### src/rtl/serial_frame_rx.sv
// Serial frame receiver: start bit, DW data bits LSB first, optional even parity, stop bit.
// Latency: data/valid update on the edge that samples the stop bit.
// Backpressure: a held unaccepted frame blocks new loads; a newer good frame is dropped and overrun pulses.
module serial_frame_rx #(
  parameter int DW        = 8,
  parameter bit PARITY_EN = 1'b1
) (
  input  logic          clk,
  input  logic          rst_n,
  input  logic          si,
  input  logic          ready,
  output logic [DW-1:0] data,
  output logic          valid,
  output logic          parity_err,
  output logic          frame_err,
  output logic          overrun
);

  // Counter only has to reach DW-1; keep at least one bit for DW=1.
  localparam int CW = (DW > 1) ? $clog2(DW) : 1;

  typedef enum logic [1:0] {IDLE, DATA, PARITY, STOP} state_t;

  state_t        state, state_nxt;
  logic [CW-1:0] cnt;
  logic [DW-1:0] shreg;
  logic          par_bit;
  logic          last_bit;
  logic          load;
  logic          drop;
  logic          ferr;
  logic          rx_perr;

  assign last_bit = (cnt == CW'(DW - 1));

  // Even parity: data bits XOR received parity bit must be 0.
  assign rx_perr = PARITY_EN ? ((^shreg) ^ par_bit) : 1'b0;

  // State register.
  always_ff @(posedge clk or negedge rst_n) begin
    if (!rst_n) state <= IDLE;
    else        state <= state_nxt;
  end

  // Next-state logic and stop-bit decisions (load, drop on overrun, framing error).
  always_comb begin
    state_nxt = state;
    load      = 1'b0;
    drop      = 1'b0;
    ferr      = 1'b0;
    case (state)
      IDLE: begin
        if (!si) state_nxt = DATA;
      end
      DATA: begin
        if (last_bit) state_nxt = PARITY_EN ? PARITY : STOP;
      end
      PARITY: begin
        state_nxt = STOP;
      end
      STOP: begin
        state_nxt = IDLE;
        if (si) begin
          if (!valid || ready) load = 1'b1;
          else                 drop = 1'b1;
        end else begin
          ferr = 1'b1;
        end
      end
      default: state_nxt = IDLE;
    endcase
  end

  // Bit counter: cleared while idle, advances once per captured data bit.
  always_ff @(posedge clk or negedge rst_n) begin
    if (!rst_n)              cnt <= '0;
    else if (state == IDLE)  cnt <= '0;
    else if (state == DATA)  cnt <= cnt + CW'(1);
  end

  // Capture data bits at the counter position and the parity bit.
  always_ff @(posedge clk or negedge rst_n) begin
    if (!rst_n) begin
      shreg   <= '0;
      par_bit <= 1'b0;
    end else begin
      if (state == DATA) begin
        for (int i = 0; i < DW; i++) begin
          if (cnt == CW'(i)) shreg[i] <= si;
        end
      end
      if (state == PARITY) par_bit <= si;
    end
  end

  // Output holding register with valid/ready handshake; a load on the
  // accepting edge keeps valid high with the new frame.
  always_ff @(posedge clk or negedge rst_n) begin
    if (!rst_n) begin
      data       <= '0;
      valid      <= 1'b0;
      parity_err <= 1'b0;
    end else if (load) begin
      data       <= shreg;
      parity_err <= rx_perr;
      valid      <= 1'b1;
    end else if (valid && ready) begin
      valid      <= 1'b0;
    end
  end

  // One-cycle status pulses for the frame that just ended.
  always_ff @(posedge clk or negedge rst_n) begin
    if (!rst_n) begin
      frame_err <= 1'b0;
      overrun   <= 1'b0;
    end else begin
      frame_err <= ferr;
      overrun   <= drop;
    end
  end

endmodule

### config.mk
export PLATFORM = ihp-sg13g2
export DESIGN_NAME = serial_frame_rx
export DESIGN_NICKNAME = d
export VERILOG_FILES = /design/src/rtl/serial_frame_rx.sv
export SDC_FILE = /design/constraint.sdc
export NUM_CORES = 1
export LEC_CHECK = 0
export BUFFER_PORTS_ARGS = -buffer_cell sg13g2_buf_4
export CAP_MARGIN = 0
export CELL_PAD_IN_SITES_DETAIL_PLACEMENT = 0
export CELL_PAD_IN_SITES_GLOBAL_PLACEMENT = 1
export CORE_MARGIN = 25
export CORE_UTILIZATION = 50
export DETAILED_ROUTE_END_ITERATION = 10
export PLACE_DENSITY = 0.84
export RECOVER_POWER = 50
export SETUP_SLACK_MARGIN = 0.1
export SYNTH_ARGS = -nofsm -noshare
export SYNTH_HDL_FRONTEND = slang
export SYNTH_SLANG_ARGS = --single-unit
### constraint.sdc
create_clock -name clk -period 1.55 [get_ports clk]
set_clock_uncertainty 0.15 [all_clocks]
set_input_delay 0.0775 -clock clk [delete_from_list [all_inputs] [get_ports clk]]
set_output_delay 0.0775 -clock clk [all_outputs]
set_load 0.03 [all_outputs]
### ihp-sg13g2_excerpts/config.mk
# From ihp-sg13g2/config.mk (excerpt)
# A value set with ?= is a default, which the design's own settings replace.
export DONT_USE_CELLS += \
sg13g2_lgcp_1 \
sg13g2_sighold \
sg13g2_slgcp_1 \
sg13g2_dfrbp_2
export CORE_MARGIN ?= 17.5
export PLACE_DENSITY ?= 0.65
export MIN_ROUTING_LAYER    ?= Metal2
export MAX_ROUTING_LAYER    ?= Metal5
### ihp-sg13g2_excerpts/tech.lef
# From ihp-sg13g2/lef/sg13g2_tech.lef (excerpt)
LAYER Metal1
  TYPE ROUTING ;
  DIRECTION HORIZONTAL ;
  PITCH 0.42 ;
  WIDTH 0.16 ;
END Metal1
LAYER Metal2
  TYPE ROUTING ;
  DIRECTION VERTICAL ;
  PITCH 0.48 ;
  WIDTH 0.20 ;
END Metal2
LAYER Metal3
  TYPE ROUTING ;
  DIRECTION HORIZONTAL ;
  PITCH 0.42 ;
  WIDTH 0.20 ;
END Metal3
LAYER Metal4
  TYPE ROUTING ;
  DIRECTION VERTICAL ;
  PITCH 0.48 ;
  WIDTH 0.20 ;
END Metal4
LAYER Metal5
  TYPE ROUTING ;
  DIRECTION HORIZONTAL ;
  PITCH 0.42 ;
  WIDTH 0.20 ;
END Metal5
# From ihp-sg13g2/lef/sg13g2_stdcell.lef (excerpt)
SITE CoreSite
  CLASS CORE ;
  SIZE 0.48 BY 3.78 ;
END CoreSite
### ihp-sg13g2_excerpts/setRC.tcl
# From ihp-sg13g2/setRC.tcl (excerpt)
# Resistance in kohm and capacitance in pF, per um of wire. Final timing uses extracted values instead.
set_layer_rc -layer Metal2 -resistance 2.53519E-03 -capacitance 1.69121E-04
set_layer_rc -layer Metal3 -resistance 1.54329E-03 -capacitance 1.82832E-04
set_layer_rc -layer Metal4 -resistance 6.31424E-04 -capacitance 1.66454E-04
set_layer_rc -layer Metal5 -resistance 6.84051E-04 -capacitance 8.57431E-05
set_wire_rc -signal -resistance 2.07259E-03 -capacitance 1.73072E-04
set_wire_rc -clock -resistance 2.48603E-03 -capacitance 1.44812E-04
### ihp-sg13g2_excerpts/cells.lib
/* Parts of the Liberty data used for synthesis and timing (excerpt, values as in the source).
   Cells: for some kinds of gate, the type with the most total area after synthesis of run 1. It
   also covers part of the worst setup path after synthesis of run 1. Delay tables are given for
   some arcs of that path, cut to the rows and columns near its slews and loads. Where several
   tables fit an arc's edges, the slowest sets its delay; tables that set no delay on this path are
   left out. Further tables are examples, with their first few index points only. Other cells,
   attributes and tables are omitted. */
/* ihp-sg13g2/lib/sg13g2_stdcell_typ_1p20V_25C.lib */
library (sg13g2_stdcell_typ_1p20V_25C) {
  delay_model : table_lookup;
  capacitive_load_unit (1,pf);
  leakage_power_unit : "1pW";
  time_unit : "1ns";
  voltage_unit : "1V";
  nom_temperature : 25;
  nom_voltage : 1.2;
  operating_conditions (sg13g2_stdcell_typ_1p20V_25C) {
    process : 1;
    temperature : 25;
    voltage : 1.2;
  }
  lu_table_template (TIMING_DELAY_7x7ds1) {
    variable_1 : input_net_transition;
    variable_2 : total_output_net_capacitance;
  }
  power_lut_template (passive_POWER_7x1ds1) {
    variable_1 : input_transition_time;
  }
  cell (sg13g2_buf_8) {
    area : 23.5872;
    cell_leakage_power : 692.69;
    pin (X) {
      direction : "output";
      function : "A";
      timing () {
        related_pin : "A";
        timing_sense : positive_unate;
        timing_type : combinational;
        cell_fall (TIMING_DELAY_7x7ds1) {
          index_1 ("0.0186, 0.0966");
          index_2 ("0.001, 0.1872");
          values ( \
            "0.0630408, 0.128584", \
            "0.100198, 0.166951" \
          );
        }
      }
    }
    pin (A) {
      direction : "input";
      capacitance : 0.00856578;
    }
  }
  cell (sg13g2_dfrbpq_1) {
    area : 48.9888;
    cell_leakage_power : 510.516;
    pin (Q) {
      direction : "output";
      function : "IQ";
      timing () {
        related_pin : "CLK";
        timing_sense : non_unate;
        timing_type : rising_edge;
        cell_fall (TIMING_DELAY_7x7ds1) {
          index_1 ("0.0186, 0.0966");
          index_2 ("0.001, 0.0234");
          values ( \
            "0.154285, 0.209118", \
            "0.191894, 0.246853" \
          );
        }
      }
    }
    pin (CLK) {
      direction : "input";
      capacitance : 0.00276968;
      internal_power () {
        rise_power (passive_POWER_7x1ds1) {
          index_1 ("0.0186, 0.0966");
          values ( \
            "0.0110468, 0.0106605" \
          );
        }
      }
    }
    pin (D) {
      direction : "input";
      capacitance : 0.00141962;
    }
    pin (RESET_B) {
      direction : "input";
      capacitance : 0.00508666;
    }
    ff (IQ,IQN) {
      clear : "RESET_B'";
      clocked_on : "CLK";
      next_state : "D";
    }
  }
  cell (sg13g2_mux2_1) {
    area : 18.144;
    cell_leakage_power : 246.339;
    pin (X) {
      direction : "output";
      function : "(!S*A0)+(S*A1)";
    }
    pin (A0) {
      direction : "input";
      capacitance : 0.00278055;
    }
    pin (A1) {
      direction : "input";
      capacitance : 0.00288461;
    }
    pin (S) {
      direction : "input";
      capacitance : 0.00505031;
    }
  }
  cell (sg13g2_mux2_2) {
    area : 19.9584;
    pin (X) {
      direction : "output";
      function : "(!S*A0)+(S*A1)";
      timing () {
        related_pin : "S";
        timing_sense : negative_unate;
        timing_type : combinational;
        when : "(A0 * !A1)";
        cell_fall (TIMING_DELAY_7x7ds1) {
          index_1 ("0.0186, 0.0966, 0.174");
          index_2 ("0.001, 0.0468, 0.078");
          values ( \
            "0.15996, 0.238554, 0.27659", \
            "0.193317, 0.272163, 0.310003", \
            "0.214624, 0.293276, 0.331283" \
          );
        }
      }
    }
    pin (A0) {
      direction : "input";
      capacitance : 0.00277208;
    }
    pin (A1) {
      direction : "input";
      capacitance : 0.00287527;
    }
    pin (S) {
      direction : "input";
      capacitance : 0.00504218;
    }
  }
  cell (sg13g2_nor4_1) {
    area : 10.8864;
    pin (Y) {
      direction : "output";
      function : "!(A+B+C+D)";
      timing () {
        related_pin : "D";
        timing_sense : negative_unate;
        timing_type : combinational;
        cell_rise (TIMING_DELAY_7x7ds1) {
          index_1 ("0.0966, 0.174");
          index_2 ("0.001, 0.0234");
          values ( \
            "0.0957404, 0.36616", \
            "0.114737, 0.393262" \
          );
        }
      }
    }
    pin (A) {
      direction : "input";
      capacitance : 0.00298675;
    }
    pin (B) {
      direction : "input";
      capacitance : 0.003003;
    }
    pin (C) {
      direction : "input";
      capacitance : 0.00297233;
    }
    pin (D) {
      direction : "input";
      capacitance : 0.00283259;
    }
  }
  cell (sg13g2_xnor2_1) {
    area : 14.5152;
    cell_leakage_power : 194.767;
    pin (Y) {
      direction : "output";
      function : "!(A^B)";
    }
    pin (A) {
      direction : "input";
      capacitance : 0.00562179;
    }
    pin (B) {
      direction : "input";
      capacitance : 0.00508831;
    }
  }
}
# Use of the excerpt's cells after synthesis of run 1
# synth_cells_by_type
cell_type	count	total_area_um2
dfrbpq_1	26	1273.7
mux2_1	16	290.3
xnor2_1	6	87.1
buf_8	3	70.8
mux2_2	2	39.9
nor4_1	1	10.9
types not in the excerpt (14)	38	346.4
all cells	92	2119.1

# Worst setup path after synthesis of run 1, arc by arc
# No wires, ideal clock.
# synth_launch
path_kind	reg-to-reg
launch_clock_arrival_ns	0.0000
# synth_arcs
cell_type	pins	edges	input_transition_ns	fanout	output_load_pF	cell_delay_ns	out_arrival_ns
dfrbpq_1	CLK->Q	rise->fall	0.0000	3	0.0135	0.1758	0.1758
buf_8	A->X	fall->fall	0.0502	10	0.0287	0.0879	0.2637
nand2b_1	A_N->Y	fall->fall	0.0273	5	0.0150	0.1263	0.3900
nor4_1	D->Y	fall->rise	0.0985	1	0.0051	0.1456	0.5356
mux2_2	S->X	rise->fall	0.1540	1	0.0014	0.2098	0.7454
# synth_capture
arrival_time_ns	0.7454
required_time_ns	1.2767
setup_slack_ns	0.5313

==> results of run 1 <==
## path summary, 6_finish.rpt
| path | startpoint | cells past startpoint | slack (ps) | end |
|---|---|---|---|---|
| setup / recovery | si | 6 | 190 | data[0] |
| hold / removal | parity_err | 1 | 170 | parity_err |
| setup reg to reg | state[1] | 4 | 320 | data[0] |
| hold reg to reg | parity_err | 1 | 170 | parity_err |
| max in group asynchronous | rst_n | 3 | 560 | data[0] |
| min in group asynchronous | rst_n | 2 | 400 | valid |
## power breakdown
| part | total (uW) | switching [uW] | internal (uW) |
|---|---|---|---|
| combinational | 754 | 368 | 385 |
| sequential | 1420 | 135 | 1290 |
| clock | 202 | 133 | 68.8 |
| total | 2380 | 637 | 1740 |
## kinds of logic after synthesis
group	synth area share
compound gates	0.03419
xor+xnor	0.05480
buf+inv	0.04880
flops	0.6011
mux	0.1558
simple gates	0.1053
## sequential cells by signal, indices dropped and copies added (netlist names)
signal      flops
cnt             3
data            8
frame_err       1
overrun         1
par_bit         1
parity_err      1
shreg           8
state           2
valid           1
## layout make-up
| type | count | area [sq um] | area share |
|---|---|---|---|
| flip-flops and latches | 26 | 1274 | 0.5484 |
| clock buffers | 5 | 45.36 | 0.01953 |
| multi-input cells | 59 | 742.1 | 0.3195 |
| clock inverters | 2 | 10.89 | 0.004688 |
| inverters | 2 | 10.89 | 0.004688 |
| repair buffers | 27 | 239.5 | 0.1031 |
## worst max-delay path, delay by kind of cell
| kind | cells | cell delay, ps |
|---|---|---|
| buffers and inverters | 3 | 710 |
| multiplexers | 1 | 220 |
| AND/OR/NAND/NOR | 2 | 290 |
## cells in the mapped netlist
library cell	instances
buf_1	1
nand2b_1	6
nor2_1	6
buf_8	3
nor4_1	1
dfrbpq_1	26
nor2b_1	1
a22oi_1	3
inv_1	2
nand3b_1	1
mux2_1	16
xnor2_1	6
a21o_1	1
o21ai_1	3
nand3_1	2
xor2_1	2
mux2_2	2
buf_4	1
nor3_1	5
nand2_1	4
## metal layers
layer	wire length (microns)	share of wire
Metal5	0	0
Metal4	29	0.0095
Metal3	1234	0.41
Metal2	1774	0.58
## through the flow
step / std cells / total power [uW] / worst slack (ps) / hold WS [ps] / area [sq um]
after floorplan: 92 / 2067 / 531.3 / 24.51 / 2119
after global placement: 110 / 2266 / 368.9 / 144.6 / 2302
after detailed placement: 110 / 2279 / 334.3 / 148.2 / 2302
after CTS: 121 / 2483 / 247.6 / 184.1 / 2424
after global routing: 121 / 2511 / 109.8 / 190.0 / 2322
final: 121 / 2380 / 190.8 / 173.8 / 2322
==> results.sh, run 1 <==
export IMPL_synth_distinct_cells=20
export IMPL_cts_setup_buffers=0
export IMPL_fin_util=0.5970
export IMPL_fmax_mhz=735.7
export IMPL_core_sq_um=3890
export IMPL_clockBufferDepth=2
export IMPL_path_cells="dlygate4sd3_1 -> buf_1 -> nand3_1 -> nor2b_1 -> buf_1 -> mux2_2"
export IMPL_grt_usage=0.03534
export IMPL_tritoncts="done"
export IMPL_diodes=0
export IMPL_yosysWarnings=1
export IMPL_hpwl_microns=2288
export IMPL_ctsHoldBuffers=4
export IMPL_synth_top_cells_by_area="dfrbpq_1 60%, mux2_1 14%, xnor2_1 4.1%"
export IMPL_setup_viol=0
export IMPL_clockRootBuffer="buf_2"
export IMPL_ant_nets=0
export IMPL_wl_microns=3039
export IMPL_rows=16
export IMPL_worstHoldPathType="register to register"
export IMPL_grt_antenna_before_repair=0
export IMPL_post_cts_resized=0
export IMPL_synth_largest_area_cell="dfrbpq_1"
export IMPL_use_metal4=0
export IMPL_synth_nets=96
export IMPL_num_vias=699
export IMPL_path_max_fanout=8
export IMPL_slew_headroom=0.9145
export IMPL_drv_fanout=0
export IMPL_cts_max_level=2
export IMPL_syn_cell_area_sq_um=2119
export IMPL_drive_above_1_share=0.06612
export IMPL_drtIter0Drc=31
export IMPL_ys_ff_latch=26
export IMPL_p_leak_uw=0.1092
export IMPL_drc=0
export IMPL_cap_violations=0
export IMPL_critPathMaxStageDelay_ps=340
export IMPL_min_period_over_period=0.8769
export IMPL_tns_ps=0
export IMPL_cp_end_kind="register"
export IMPL_cts_clk_slew_worst_paths_ps=60
export IMPL_rsz0062_at_grt="no"
export IMPL_critPathLaunchType="input pin"
export IMPL_worst_pin_slew_ps=214.3
export IMPL_crit_type="input pin to register"
export IMPL_critPathMostFrequentCell="buf_1"
export IMPL_syn_to_final_growth_pct=9.589
export IMPL_hold_viol=0
export IMPL_report_final_slew_viol_count=0
export IMPL_die_height_microns=115.1
export IMPL_avgRoutedWirePerCell_microns=25.12
export IMPL_finalWeightedCongestion=0.4600
export IMPL_final_common_cell="dfrbpq_1"
export IMPL_num_fill_cells=206
export IMPL_fin_crit_ps=1359
export IMPL_layout_common_cells="26 x dfrbpq_1, 22 x buf_1, 16 x mux2_1"
export IMPL_busiest_layer="Metal2"
export IMPL_syn_mean_instance_area_sq_um=23.03
export IMPL_vias_per_cell=5.777
export IMPL_grt_pass1_wl_microns=4860
export IMPL_dr_pass1_iters=4
export IMPL_arrival_ps=1300
export IMPL_die_area_sq_um=13250
export IMPL_status="completed"
export IMPL_start_util=0.5448
export IMPL_overflow=0
export IMPL_insertion_delay_ps=200
export IMPL_slowest_stage="dlygate4sd3_1"
export IMPL_die_x_microns=115.1
export IMPL_fin_nets=125
export IMPL_pin_count=16
export IMPL_grt_start_max_net_pins=9
export IMPL_grt_util_metal3=0.05176
export IMPL_cts_buffers=5
export IMPL_tap_cells=0
export IMPL_power_density_nw_per_um2=1025
export IMPL_yosysTopAreaCellShare=0.6011
export IMPL_netlist_instances=92
export IMPL_grt_pass1_vias=764
export IMPL_clock_sink_count=26
export IMPL_io_buffers=15
export IMPL_metal2_usage=0.09478
export IMPL_ys_seq_area_frac=0.6011
export IMPL_ir_worst_vdd_mv=4.898
export IMPL_crit_required_ps=1490
(Power assumes the default switching activity.)
==> run 2: changes to the inputs <==
--- a/config.mk
+++ b/config.mk
@@ -10,9 +10,9 @@
 export CELL_PAD_IN_SITES_DETAIL_PLACEMENT = 0
 export CELL_PAD_IN_SITES_GLOBAL_PLACEMENT = 1
 export CORE_MARGIN = 25
-export CORE_UTILIZATION = 50
+export CORE_UTILIZATION = 29
 export DETAILED_ROUTE_END_ITERATION = 10
-export PLACE_DENSITY = 0.84
+export PLACE_DENSITY = 0.53
 export RECOVER_POWER = 50
 export SETUP_SLACK_MARGIN = 0.1
 export SYNTH_ARGS = -nofsm -noshare
==> run 2 against run 1 <==
Largest power group unchanged. Critical endpoint unchanged. Utilization fell by 26 points. Sequential power about the same. Final area grew 1.1%. Clock power increased by 34%. Critical path depth is the same. Largest cell class unchanged.
==> results.sh, run 2 (same netlist as run 1, synthesis figures left out) <==
export IMPL_status="completed"
export IMPL_clock_sink_count=26
export IMPL_core_sq_um=7065
export IMPL_path_max_fanout=7
export IMPL_slew_headroom=0.9144
export IMPL_crit_type="input pin to register"
export IMPL_drc=0
export IMPL_power_density_nw_per_um2=1047
export IMPL_cts_max_level=2
export IMPL_avgRoutedWirePerCell_microns=27.03
export IMPL_insertion_delay_ps=200
export IMPL_die_x_microns=135.5
export IMPL_pin_count=16
export IMPL_num_vias=737
export IMPL_crit_family="buffers and inverters"
export IMPL_layout_common_cells="26 x dfrbpq_1, 22 x buf_1, 16 x mux2_1"
export IMPL_setup_viol=0
export IMPL_grt_start_max_net_pins=9
export IMPL_wl_microns=3271
export IMPL_crit_required_ps=1480
export IMPL_cp_end_kind="register"
export IMPL_syn_to_final_growth_pct=10.79
export IMPL_grt_usage=0.02705
export IMPL_clockBufferDepth=2
export IMPL_drtIter0Drc=28
export IMPL_wl_metal2_microns=1794
export IMPL_drive_above_1_share=0.07438
export IMPL_grt_pass1_vias=797
export IMPL_worst_pin_slew_ps=214.6
export IMPL_slowest_stage="dlygate4sd3_1"
export IMPL_overflow=0
export IMPL_fin_nets=125
export IMPL_vias_per_cell=6.091
export IMPL_fin_crit_ps=1364
export IMPL_final_common_cell="dfrbpq_1"
export IMPL_top_regs="data x8, shreg x8, cnt x3"
export IMPL_drv_fanout=0
export IMPL_fmax_mhz=733.1
export IMPL_p_leak_uw=0.3033
export IMPL_die_height_microns=135.5
export IMPL_cap_violations=0
export IMPL_worstHoldPathType="register to register"
export IMPL_dpl_instance_area_sq_um=2310
export IMPL_diodes=0
export IMPL_io_buffers=15
export IMPL_finalWeightedCongestion=0.5026
export IMPL_wl_metal3_microns=1438
export IMPL_tap_cells=0
export IMPL_grt_pass1_wl_microns=5155
export IMPL_min_period_over_period=0.8800
export IMPL_critPathLaunchType="input pin"
export IMPL_hold_viol=0
export IMPL_ir_worst_vdd_mv=3.173
export IMPL_cts_clk_slew_worst_paths_ps=50
export IMPL_hpwl_microns=2521
export IMPL_rsz0062_at_grt="no"
export IMPL_report_final_slew_viol_count=0
export IMPL_cts_buffers=5
export IMPL_cp_num_buf_inv=3
export IMPL_tns_ps=0
export IMPL_grt_antenna_before_repair=0
export IMPL_fin_area_sq_um=2348
export IMPL_arrival_ps=1300
export IMPL_dr_wl_metal4_microns=26
export IMPL_ant_nets=0
export IMPL_path_cells="dlygate4sd3_1 -> buf_4 -> nand3_1 -> nor2b_1 -> buf_1 -> mux2_2"
export IMPL_die_area_sq_um=18360
export IMPL_dr_pass1_iters=4
export IMPL_num_fill_cells=466
export IMPL_tritoncts="done"
export IMPL_critPathMaxStageDelay_ps=360
export IMPL_start_util=0.2999
export IMPL_rows=22
export IMPL_clockRootBuffer="buf_4"
## run 2: cell count changes in the layout (fill, tap and decap cells not counted), sizes merged
cell / previous run / this run
buf: 28 / 29
dlygate4sd3: 4 / 3
## run 2: what timing repair did
item	in CTS	in global routing
endpoints found under the hold margin	8	0
hold buffers	3	0
gates resized for setup	0	0
setup buffers	0	0
## run 2: worst paths after layout
kind                       startpoint  slack (ps)         end  cells past startpoint
max                                si         190     data[0]                      6
min                        parity_err         170  parity_err                      1
max reg2reg                  state[0]         290     data[0]                      4
min reg2reg                parity_err         170  parity_err                      1
max in group asynchronous       rst_n         620     par_bit                      3
min in group asynchronous       rst_n         350   frame_err                      2
## run 2: cell type report
class	instances	area, sq um	area share
Sequential cell	26	1274	0.5425
Inverter	2	10.89	0.004637
Clock inverter	2	10.89	0.004637
Timing Repair Buffer	27	237.7	0.1012
Multi-Input combinational cell	59	742.1	0.3161
Clock buffer	5	72.58	0.03091
## run 2: through the flow
step           hold WS, ps  power [uW]  std cells  worst slack [ps]  utilization
2_1_floorplan        24.51        2067         92             531.3            -
4_1_cts              178.6        2578        121             189.8       0.3457
3_3_place_gp         95.99        2295        111             307.9       0.3269
6_report             169.9        2458        121             185.9       0.3323
3_5_place_dp         101.0        2297        111             290.7       0.3269
5_1_grt              186.0        2609        121             103.8       0.3323
## run 2: power by group
| part | switching (uW) | internal [uW] |
|---|---|---|
| Sequential | 137 | 1300 |
| Combinational | 368 | 386 |
| Clock | 148 | 123 |
## run 2: per-layer routing
| metal | up-vias | share of wire | global-route usage |
|---|---|---|---|
| Metal1 | 392 | - | - |
| Metal2 | 329 | 0.55 | 0.06859 |
| Metal3 | 14 | 0.44 | 0.04250 |
| Metal4 | 2 | 0.0079 | 0 |
| Metal5 | - | 0.0037 | 0 |
